File: src/rtl/line_timing_counter.sv
// Vertical line counter with registered timing-region decode (active, front porch,
// sync, back porch), VSync/VActive strobes and an end-of-frame pulse.
module line_timing_counter #(
    parameter int WIDTH    = 10,
    parameter int V_ACTIVE = 480,
    parameter int V_FP     = 10,
    parameter int V_SYNC   = 2,
    parameter int V_BP     = 33,
    parameter int SYNC_POL = 0
) (
    input  logic             clock,
    input  logic             ResetN,
    input  logic             ResetLine,
    input  logic             IncLine,
    output logic [WIDTH-1:0] LineOut,
    output logic [1:0]       Region,
    output logic             VActive,
    output logic             VSync,
    output logic             FrameEnd
);

    localparam int TOTAL = V_ACTIVE + V_FP + V_SYNC + V_BP;

    localparam logic [1:0] ST_ACTIVE = 2'd0;
    localparam logic [1:0] ST_FRONT  = 2'd1;
    localparam logic [1:0] ST_SYNC   = 2'd2;
    localparam logic [1:0] ST_BACK   = 2'd3;

    // One extra bit so a boundary equal to TOTAL (zero back porch) cannot alias to 0.
    localparam logic [WIDTH:0] B_FRONT = (WIDTH+1)'(V_ACTIVE);
    localparam logic [WIDTH:0] B_SYNC  = (WIDTH+1)'(V_ACTIVE + V_FP);
    localparam logic [WIDTH:0] B_BACK  = (WIDTH+1)'(V_ACTIVE + V_FP + V_SYNC);
    localparam logic [WIDTH-1:0] LAST  = WIDTH'(TOTAL - 1);
    localparam logic POL = (SYNC_POL != 0);

    if (TOTAL > (1 << WIDTH)) begin : gWidthCheck
        $error("line_timing_counter: TOTAL exceeds 2**WIDTH");
    end

    logic [WIDTH-1:0] lineNext;
    logic [1:0]       regionNext;
    logic             frameEndNext;

    always_comb begin
        lineNext     = LineOut;
        regionNext   = Region;
        frameEndNext = 1'b0;
        if (ResetLine) begin
            lineNext   = '0;
            regionNext = ST_ACTIVE;
        end else if (IncLine) begin
            if (LineOut == LAST) begin
                lineNext     = '0;
                regionNext   = ST_ACTIVE;
                frameEndNext = 1'b1;
            end else begin
                lineNext = LineOut + WIDTH'(1);
                // Ordered so coincident boundaries (empty regions) land on the later region.
                if ({1'b0, lineNext} == B_FRONT) regionNext = ST_FRONT;
                if ({1'b0, lineNext} == B_SYNC)  regionNext = ST_SYNC;
                if ({1'b0, lineNext} == B_BACK)  regionNext = ST_BACK;
            end
        end
    end

    always_ff @(posedge clock or negedge ResetN) begin
        if (!ResetN) begin
            LineOut  <= '0;
            Region   <= ST_ACTIVE;
            VActive  <= 1'b1;
            VSync    <= ~POL;
            FrameEnd <= 1'b0;
        end else begin
            LineOut  <= lineNext;
            Region   <= regionNext;
            VActive  <= (regionNext == ST_ACTIVE);
            VSync    <= (regionNext == ST_SYNC) ? POL : ~POL;
            FrameEnd <= frameEndNext;
        end
    end

endmodule
File: config.mk
export PLATFORM = ihp-sg13g2
export DESIGN_NAME = line_timing_counter
export DESIGN_NICKNAME = d
export VERILOG_FILES = /design/src/rtl/line_timing_counter.sv
export SDC_FILE = /design/constraint.sdc
export NUM_CORES = 1
export LEC_CHECK = 0
export BUFFER_PORTS_ARGS = -buffer_cell sg13g2_buf_4
export CAP_MARGIN = 20
export CORE_ASPECT_RATIO = 0.7
export CORE_MARGIN = 20
export CORE_UTILIZATION = 25
export CTS_BUF_LIST = sg13g2_buf_2 sg13g2_buf_4 sg13g2_buf_8
export DETAILED_ROUTE_END_ITERATION = 12
export GPL_TIMING_DRIVEN = 0
export PLACE_DENSITY_LB_ADDON = 0.1
export SYNTH_ARGS = -nofsm -noshare
export SYNTH_HDL_FRONTEND = slang
export SYNTH_SLANG_ARGS = --single-unit
File: constraint.sdc
create_clock -name clock -period 2.83 [get_ports clock]
set_input_delay 0.4245 -clock clock [delete_from_list [all_inputs] [get_ports clock]]
set_output_delay 0.4245 -clock clock [all_outputs]
set_load 0.05 [all_outputs]
==> flow_metrics.py, run 1 <==
metrics = {
    "clock_tree": {
        "numClockSinks": 15,
        "cts_buffer_depth": 2,
        "clk_latency_ns": 0.19,
        "htreeDepth": 2,
        "cts_made_buffers": 5,
        "cts_resized": 0,
        "tritoncts": "done",
        "cts-hold-fix-buffers": 0,
        "cts_setup_buffers": 0,
        "clkTransAtPathRegs_ns": 0.03,
        "clock-root-buffer": "buf_4",
    },
    "logic_synthesis": {
        "avgSynthCellArea_um2": 16.5,
        "syn-num-nets": 97,
        "synth_area_um2": 1530,
        "ys_seq_elements": 15,
        "yosysWarnings": 1,
        "syn-instance-count": 93,
        "ys_seq_area_frac": 0.479,
        "synth_cell_types": 26,
    },
    "grt": {
        "grt_pass1_wl_um": 4920,
        "grt_max_degree": 9,
        "antenna_found_initial": 0,
        "grt_usage": 0.0342,
        "grt_pass1_vias": 800,
        "grt_overflow_total": 0,
    },
    "critical_path": {
        "critPathRequiredTime_ns": 2.90,
        "worstReg2RegStart": "LineOut[0]$_DFFE_PN0P_",
        "crit_buf_inv": 2,
        "cp_max_fo": 8,
        "slowest_delay_ns": 0.27,
        "start_kind": "flip-flop",
        "crit_path_end_kind": "flip-flop",
        "crit_arrival_ns": 1.45,
        "cp_slowest_cell": "nand4_1",
        "crit_chain": "buf_8 -> buf_1 -> nand4_1 -> mux2_1 -> nand3_1 -> a22oi_1 -> o21ai_1",
        "critPathTopFamily": "simple AND/OR/NAND/NOR gates",
        "cp-startpoint": "LineOut[0]$_DFFE_PN0P_",
        "crit_type": "reg2reg",
    },
    "route": {
        "ant_nets": 0,
        "drt_iter0_drc": 56,
        "dr.pass1.iters": 3,
        "wire_per_inst_um": 26.2,
        "via_per_inst": 5.83,
        "vias": 699,
        "drc": 0,
        "routed_wl_um": 3150,
    },
    "timing": {
        "slew_violations": 0,
        "max_freq_ghz": 0.725,
        "hold_slack_ns": 0.321,
        "drv_fanout": 0,
        "worst_pin_slew_ns": 0.277,
        "setup_tns_ns": 0,
        "hold_violations": 0,
        "period_share": 0.487,
        "worst_clock_skew_ns": 0.00343,
        "rsz0062_at_grt": "false",
        "postLayoutSetupSlackWorst_ns": 1.45,
        "slew_headroom": 0.890,
        "setup_viol": 0,
        "min_period_ns": 1.38,
    },
    "placement": {
        "io_buffers": 17,
        "dpl_cell_area_um2": 1810,
        "preCtsSetupSlack_ns": 1.46,
        "hpwl_um": 2380,
        "place.gp.congestion": 0.490,
    },
    "layout": {
        "final_util": 0.335,
        "final_area_um2": 1890,
        "fillers": 375,
        "drive_above_1_share": 0.250,
        "area_delta_synth_final_pct": 23.1,
        "antennaDiodeCount": 0,
        "fin_nets": 125,
    },
    "die": {
        "fp.dieH_um": 106,
        "initial_core_util": 0.272,
        "tap-cell-count": 0,
        "dieWidth_um": 134,
        "placementRows": 16,
        "core_area_um2": 5630,
        "design.die.area_um2": 14100,
        "pin_count": 19,
    },
    "job": {
        "cap_violations": 0,
    },
    "outcome": {
        "status": "finished clean",
    },
    "pwr": {
        "p_leak_uw": 0.242,
        "peakVddDrop_mv": 1.42,
        "powerDensity_nw_per_um2": 233,
    },
    "worst_hold_path": {
        "worstHoldStart": "Region[0]$_DFF_PN0_",
        "hold_path.class": "reg2reg",
    },
}
power by group:
part	internal (uW)	switching (uW)	total [uW]
Sequential	289	1.31	290
Combinational	11.8	17.8	29.6
Clock	65.7	54.6	121
Total	367	73.6	441
synthesized netlist by cell type:
cell type | instances | share of area
a21o_1 | 2 | 0.017
a21oi_1 | 3 | 0.018
a21oi_2 | 1 | 0.0095
a22oi_1 | 2 | 0.014
and2_1 | 1 | 0.0059
and3_1 | 2 | 0.017
buf_4 | 1 | 0.0095
buf_8 | 2 | 0.031
dfrbpq_1 | 15 | 0.48
inv_1 | 6 | 0.021
mux2_1 | 1 | 0.012
nand2_1 | 10 | 0.047
nand2b_1 | 3 | 0.018
nand3_1 | 6 | 0.036
nand3b_1 | 1 | 0.0083
nand4_1 | 2 | 0.014
nor2_1 | 11 | 0.052
nor2b_1 | 2 | 0.012
nor3_1 | 2 | 0.012
nor3_2 | 2 | 0.021
nor4_2 | 2 | 0.028
o21ai_1 | 8 | 0.047
or2_1 | 1 | 0.0059
or3_1 | 1 | 0.0083
xnor2_1 | 1 | 0.0095
xor2_1 | 5 | 0.047
flip-flops by register name, indices dropped and copies added, names as in the netlist:
| register | count |
|---|---|
| FrameEnd | 1 |
| VActive | 1 |
| LineOut | 10 |
| Region | 2 |
| VSync | 1 |
cells by family after synthesis:
group	after synthesis	share of synthesized area
buffers and inverters	9	0.0615
AND/OR/NAND/NOR	46	0.285
multiplexers	1	0.0118
flip-flops	15	0.479
XOR/XNOR	6	0.0568
AO/OA/AOI/OAI	16	0.105
area by class of cell:
cell class,count,area (um2),area share
Timing Repair Buffer,21,276,0.146
Clock inverter,1,5.44,0.00288
Buffer,3,61.7,0.0327
Sequential cell,15,735,0.389
Inverter,6,32.7,0.0173
Multi-Input combinational cell,69,704,0.373
Clock buffer,5,72.6,0.0385
metrics by stage:
stage,total power [uW],std cells
final,441,120
after global routing,460,120
after CTS,447,120
after detailed placement,324,114
after global placement,322,110
after floorplan,311,93
layout by cell type (no fill, tap or decap), types with 3 or more instances in the layout:
cell type	synthesis	routed
a21oi_1	3	3
buf_1	0	4
buf_4	1	23
dfrbpq_1	15	15
inv_1	6	7
nand2_1	10	10
nand2b_1	3	3
nand3_1	6	6
nor2_1	11	11
o21ai_1	8	8
xor2_1	5	5
layer usage:
layer   routed length, um  GRT usage
Metal5                  0          0
Metal4                  0          0
Metal3               1760     0.0694
Metal2               1390     0.0664
final timing paths:
| kind | endpoint | slack, ns | depth (start not counted) |
|---|---|---|---|
| worst max-delay path | VSync$_DFF_PN1_ | 1.45 | 7 |
| worst min-delay path | VSync$_DFF_PN1_ | 0.32 | 1 |
| worst max register to register | VSync$_DFF_PN1_ | 1.45 | 7 |
| worst min register to register | VSync$_DFF_PN1_ | 0.32 | 1 |
| max in group asynchronous | LineOut[9]$_DFFE_PN0P_ | 2.09 | 2 |
| min in group asynchronous | LineOut[3]$_DFFE_PN0P_ | 0.66 | 2 |
(Power assumes the default switching activity.)
==> inputs of run 2 (changes only) <==
--- a/config.mk
+++ b/config.mk
@@ -5,6 +5,7 @@
 export SDC_FILE = /design/constraint.sdc
 export NUM_CORES = 1
 export LEC_CHECK = 0
+export ABC_AREA = 1
 export BUFFER_PORTS_ARGS = -buffer_cell sg13g2_buf_4
 export CAP_MARGIN = 20
 export CORE_ASPECT_RATIO = 0.7
==> constraint.sdc (replaced) <==
create_clock -name clock -period 1.3 [get_ports clock]
set_input_delay 0.195 -clock clock [delete_from_list [all_inputs] [get_ports clock]]
set_output_delay 0.195 -clock clock [all_outputs]
set_load 0.05 [all_outputs]
==> run 2 against run 1 <==
  * Global-route usage increased by 0.18 points
  * Die area decreased by 1.1%
  * Sequential cell count unchanged
  * Utilization increased by 1.6 points
  * Critical path type unchanged
==> flow_metrics.py, run 2 <==
metrics = {
    "outcome": {
        "status": "finished clean",
    },
    "clock_tree": {
        "clock-root-buffer": "buf_4",
        "tritoncts": "done",
        "clkTransAtPathRegs_ns": 0.04,
        "numClockSinks": 15,
        "cts_made_buffers": 5,
        "clk_latency_ns": 0.19,
        "htreeDepth": 2,
        "cts_buffer_depth": 2,
    },
    "timing": {
        "drv_fanout": 0,
        "max_freq_ghz": 0.784,
        "worst_pin_slew_ns": 0.350,
        "worst_clock_skew_ns": 0.0126,
        "hold_violations": 0,
        "slew_headroom": 0.860,
        "setup_tns_ns": 0,
        "setup_viol": 0,
        "hold_slack_ns": 0.147,
        "min_period_ns": 1.28,
        "rsz0062_at_grt": "true",
        "period_share": 0.981,
        "slew_violations": 0,
    },
    "die": {
        "placementRows": 16,
        "fp.dieH_um": 105,
        "design.die.area_um2": 13900,
        "pin_count": 19,
        "dieWidth_um": 133,
        "initial_core_util": 0.269,
        "tap-cell-count": 0,
        "core_area_um2": 5600,
    },
    "route": {
        "wire_per_inst_um": 23.2,
        "routed_wl_um": 3270,
        "dr.pass1.iters": 4,
        "via_per_inst": 5.30,
        "ant_nets": 0,
        "vias": 748,
        "drc": 0,
        "drt_iter0_drc": 22,
    },
    "logic_synthesis": {
        "yosys.area.top_type": "dfrbpq_1",
        "ys_seq_area_frac": 0.487,
        "yosysWarnings": 1,
        "syn-instance-count": 104,
        "ys_seq_elements": 15,
        "synth_cell_types": 21,
        "syn-num-nets": 108,
        "synth_ff_type": "dfrbpq_1",
        "avgSynthCellArea_um2": 14.5,
        "synth_area_leaders": "dfrbpq_1 (49%), nand2_1 (10%), o21ai_1 (7.2%)",
        "synth_area_um2": 1510,
        "synth_top_area_share": 0.487,
        "synth_common_cells": "nand2_1 (21), dfrbpq_1 (15), inv_1 (14), o21ai_1 (12), nor2_1 (10)",
        "synthMostInstantiatedCell": "nand2_1",
    },
    "pwr": {
        "powerDensity_nw_per_um2": 500,
        "clock_power_share": 0.304,
        "internal-power_uw": 820,
        "seq_power_share": 0.644,
        "netSwitchingFraction": 0.166,
        "p_comb_frac": 0.052,
        "peakVddDrop_mv": 5.59,
        "p_sw_uw": 163,
        "p_leak_uw": 0.235,
    },
    "layout": {
        "fin_nets": 144,
        "largest_reg_flops": 10,
        "final_area_um2": 1970,
        "area_delta_synth_final_pct": 30.4,
        "final_common_cell": "buf_4",
        "largestRegisters": "LineOut (10), Region (2)",
        "drive_above_1_share": 0.333,
        "final_util": 0.351,
        "final_cell_mix": "buf_4 (24), nand2_1 (20), inv_1 (15)",
        "fillers": 388,
        "regMostFlops": "LineOut",
        "antennaDiodeCount": 0,
    },
    "critical_path": {
        "crit_chain": "nand2_2 -> nor3_2 -> nand2_2 -> xnor2_1 -> nor2_2 -> nor2b_2 -> o21ai_1 -> nand2_2 -> nand2_2 -> nand2_2 -> nor2b_2",
        "slowest_delay_ns": 0.19,
        "critPathRequiredTime_ns": 1.36,
        "start_kind": "flip-flop",
        "path_depth": 11,
        "cp_common_cell": "nand2_2",
        "rr_worst_depth": 11,
        "crit_arrival_ns": 1.34,
        "crit_path_end_kind": "flip-flop",
        "cp_slowest_cell": "dfrbpq_2",
        "crit_buf_inv": 0,
        "crit_type": "reg2reg",
        "critPathTopFamily": "simple AND/OR/NAND/NOR gates",
        "cp_max_fo": 3,
    },
    "worst_hold_path": {
        "hold_path.class": "in2reg",
        "min_path_cells": 2,
    },
    "grt": {
        "grt_util_metal2": 0.0821,
        "grt_pass1_vias": 817,
        "antenna_found_initial": 0,
        "grt_pass1_wl_um": 5280,
        "metal3_usage": 0.0642,
        "grt_max_degree": 9,
        "use_metal4": 0,
        "top_usage_layer": "Metal2",
        "grt_usage": 0.0360,
        "grt_overflow_total": 0,
    },
    "placement": {
        "io_buffers": 18,
        "dpl_cell_area_um2": 1790,
        "place.gp.congestion": 0.471,
        "hpwl_um": 2360,
    },
    "job": {
        "cap_violations": 0,
    },
}
[run 2: changes by cell type after synthesis, sizes merged, moves of 3 or more]
cell    previous run  this run
a21oi              4         1
inv                6        16
nand2             10        29
nand2b             3         0
o21ai              8        12
xor2               5         1
[run 2: power groups by stage]
| stage | Sequential [uW] | Combinational (uW) | Clock, uW |
|---|---|---|---|
| 2_1_floorplan | 650 | 14.4 | 0 |
| 3_3_place_gp | 642 | 45.4 | 0 |
| 3_5_place_dp | 642 | 47.1 | 0 |
| 4_1_cts | 632 | 52.3 | 314 |
| 5_1_grt | 633 | 57.3 | 331 |
| 6_report | 633 | 51.4 | 299 |
[run 2: metal layers]
| layer | share of wire | up-vias | wire [um] |
|---|---|---|---|
| Metal2 | 0.48 | 318 | 1590 |
| Metal1 | - | 421 | - |
| Metal4 | 0.012 | 0 | 40 |
| Metal5 | 0 | - | 0 |
| Metal3 | 0.50 | 9 | 1650 |
[run 2: repair_timing]
item,CTS,global route
hold buffers,0,0
resized for setup,2,2
pin swaps,3,7
endpoints found under the setup margin,4,4
setup buffers,7,2
[run 2: stage by stage]
stage          instances  setup WS [ns]  power (uW)
2_1_floorplan        104        -0.0160         664
3_3_place_gp         122        -0.0614         687
3_5_place_dp         124        -0.0702         689
4_1_cts              139        0.00725         998
5_1_grt              141        -0.0819        1020
6_report             141         0.0247         983
[run 2: area by class of cell]
class                   count  area (um2)  share of cell area
multi-input cells          72         675               0.343
plain buffers               1        14.5             0.00738
flip-flops and latches     15         744               0.378
inverters                  16        94.3              0.0480
clock buffers               7        90.7              0.0461
clock inverters             1        5.44             0.00277
repair buffers             29         343               0.174
[run 2: cell families (layout without fill, tap and decap cells)]
group | after synthesis | after routing | synth area share
AND/OR/NAND/NOR | 53 | 53 | 0.308
buffers and inverters | 17 | 54 | 0.0698
AO/OA/AOI/OAI | 15 | 15 | 0.0963
flip-flops | 15 | 15 | 0.487
XOR/XNOR | 4 | 4 | 0.0385
[run 2: final timing paths]
kind / startpoint / to / slack [ns]
worst max register to register: LineOut[1]$_DFFE_PN0P_ / VSync$_DFF_PN1_ / 0.02
max in group asynchronous: ResetN / VActive$_DFF_PN1_ / 0.57
worst min-delay path: ResetLine / LineOut[7]$_DFFE_PN0P_ / 0.15
min in group asynchronous: ResetN / LineOut[9]$_DFFE_PN0P_ / 0.44
worst max-delay path: LineOut[1]$_DFFE_PN0P_ / VSync$_DFF_PN1_ / 0.02
worst min register to register: LineOut[6]$_DFFE_PN0P_ / LineOut[6]$_DFFE_PN0P_ / 0.34
==> inputs of run 3 (changes only) <==
--- a/config.mk
+++ b/config.mk
@@ -6,13 +6,13 @@
 export NUM_CORES = 1
 export LEC_CHECK = 0
 export ABC_AREA = 1
-export BUFFER_PORTS_ARGS = -buffer_cell sg13g2_buf_4
 export CAP_MARGIN = 20
 export CORE_ASPECT_RATIO = 0.7
 export CORE_MARGIN = 20
 export CORE_UTILIZATION = 25
 export CTS_BUF_LIST = sg13g2_buf_2 sg13g2_buf_4 sg13g2_buf_8
 export DETAILED_ROUTE_END_ITERATION = 12
+export DONT_BUFFER_PORTS = 1
 export GPL_TIMING_DRIVEN = 0
 export PLACE_DENSITY_LB_ADDON = 0.1
 export SYNTH_ARGS = -nofsm -noshare
==> run 3 against run 2 <==
  * The flow now finishes with violations (setup timing)
  * Clock skew down 0.0034 ns
  * Non-clock buffer count down 18
  * Routed wire length down 1.6%
  * Sequential cell count unchanged
  * Critical path type unchanged
  * Highest routed layer unchanged
==> flow_metrics.py, run 3 (synthesis gave the netlist of run 2 again) <==
metrics = {
    "outcome": {
        "status": "finished with violations",
        "violations": "setup timing",
    },
    "layout": {
        "area_delta_synth_final_pct": 13.6,
        "drive_above_1_share": 0.260,
        "largestRegisters": "LineOut (10), Region (2)",
        "antennaDiodeCount": 0,
        "fin_nets": 126,
        "fillers": 384,
        "final_common_cell": "nand2_1",
        "final_util": 0.306,
        "seqCellArea_um2": 746,
        "multi_input_area_um2": 684,
        "final_cell_mix": "nand2_1 (19), inv_1 (15), o21ai_1 (12)",
        "regMostFlops": "LineOut",
        "largest_reg_flops": 10,
    },
    "worst_hold_path": {
        "holdPathEnd": "LineOut[7]$_DFFE_PN0P_",
        "min_path_cells": 1,
        "worstHoldStart": "ResetLine",
        "hold_path.class": "in2reg",
    },
    "pwr": {
        "p_leak_uw": 0.248,
        "powerDensity_nw_per_um2": 560,
        "peakVddDrop_mv": 3.00,
    },
    "die": {
        "initial_core_util": 0.269,
        "tap-cell-count": 0,
        "dieWidth_um": 133,
        "pin_count": 19,
        "core_area_um2": 5600,
        "design.die.area_um2": 13900,
        "fp.dieH_um": 105,
        "placementRows": 16,
    },
    "route": {
        "wire_per_inst_um": 26.2,
        "via_per_inst": 5.82,
        "ant_nets": 0,
        "drc": 0,
        "drt_iter0_drc": 36,
        "vias": 716,
        "dr.pass1.iters": 4,
        "routed_wl_um": 3220,
    },
    "clock_tree": {
        "tritoncts": "done",
        "cts-hold-fix-buffers": 0,
        "cts_buffer_depth": 2,
        "clkTransAtPathRegs_ns": 0.04,
        "clk_latency_ns": 0.19,
        "clock-root-buffer": "buf_4",
        "numClockSinks": 15,
        "htreeDepth": 2,
        "cts_made_buffers": 5,
    },
    "critical_path": {
        "start_kind": "flip-flop",
        "r2r_slack_ns": -0.15,
        "crit_arrival_ns": 1.52,
        "cp_max_fo": 5,
        "crit_type": "reg2reg",
        "worstReg2RegStart": "LineOut[1]$_DFFE_PN0P_",
        "critPathRequiredTime_ns": 1.37,
        "r2r_end": "VSync$_DFF_PN1_",
        "crit_path_end_kind": "flip-flop",
        "rr_worst_depth": 11,
    },
    "grt": {
        "grt_pass1_wl_um": 5000,
        "antenna_found_initial": 0,
        "grt_usage": 0.0343,
        "grt_max_degree": 16,
        "grt_overflow_total": 0,
        "grt_pass1_vias": 732,
    },
    "timing": {
        "slew_headroom": 0.863,
        "worst_pin_slew_ns": 0.343,
        "worst_clock_skew_ns": 0.00917,
        "postLayoutSetupSlackWorst_ns": -0.155,
        "rsz0062_at_grt": "true",
        "drv_fanout": 0,
        "period_share": 1.12,
        "max_freq_ghz": 0.688,
        "setup_viol": 5,
        "slew_violations": 0,
        "hold_violations": 0,
        "min_period_ns": 1.45,
        "hold_slack_ns": 0.0720,
        "setup_tns_ns": -0.560,
    },
    "placement": {
        "io_buffers": 0,
        "hpwl_um": 2320,
        "place.gp.congestion": 0.469,
    },
    "job": {
        "cap_violations": 0,
    },
}
[run 3: area by class of cell]
| type | count | area share |
|---|---|---|
| Clock inverter | 1 | 0.00318 |
| Timing Repair Buffer | 11 | 0.0477 |
| Buffer | 1 | 0.00847 |
| Multi-Input combinational cell | 72 | 0.399 |
| Sequential cell | 15 | 0.435 |
| Clock buffer | 7 | 0.0530 |
| Inverter | 16 | 0.0530 |
[run 3: worst max path at each step]
stage / startpoint / to / slack (ns) / depth (start not counted)
after detailed placement: LineOut[1]$_DFFE_PN0P_ / VSync$_DFF_PN1_ / -0.19 / 10
after CTS: LineOut[1]$_DFFE_PN0P_ / VActive$_DFF_PN1_ / -0.12 / 10
after global routing: LineOut[1]$_DFFE_PN0P_ / VSync$_DFF_PN1_ / -0.27 / 11
final: LineOut[1]$_DFFE_PN0P_ / VSync$_DFF_PN1_ / -0.15 / 11
after global placement: LineOut[6]$_DFFE_PN0P_ / VSync$_DFF_PN1_ / -0.19 / 10
after floorplan: LineOut[1]$_DFFE_PN0P_ / VSync$_DFF_PN1_ / -0.02 / 10
[run 3: per-layer routing]
metal,wire length (um),GRT usage,vias up
Metal1,-,-,382
Metal2,1540,0.0765,328
Metal3,1670,0.0621,6
Metal4,10,0,0
Metal5,0,0,-
[run 3: worst max-delay path, stage by stage, from the launching register on]
cell and delay, ns:
dfrbpq_2 0.29, nand2_2 0.10, nor3_2 0.15, nand4_1 0.13
buf_2 0.13, xnor2_1 0.08, nand3_1 0.15, nand2_1 0.07
nand2_2 0.07, nand2_2 0.04, nand2_2 0.05, nor2b_2 0.08
[run 3: what timing repair did]
action,4_1_cts,5_1_grt
setup buffers,7,4
pin swaps,4,5
setup endpoints to repair,5,8
resized for setup,3,3
endpoints found under the hold margin,0,0
[run 3: metrics by stage]
stage / total power (uW) / instance area (um2) / std cells / setup WS (ns)
after floorplan: 664 / 1520 / 104 / -0.0160
after global placement: 671 / 1520 / 104 / -0.190
after detailed placement: 671 / 1520 / 104 / -0.193
after CTS: 970 / 1670 / 119 / -0.123
after global routing: 992 / 1710 / 123 / -0.267
final: 959 / 1710 / 123 / -0.155
[run 3: report_power, final]
group	internal (uW)	switching (uW)
Sequential	632	12.8
Clock	173	121
Combinational	5.70	14.6
Total	810	149
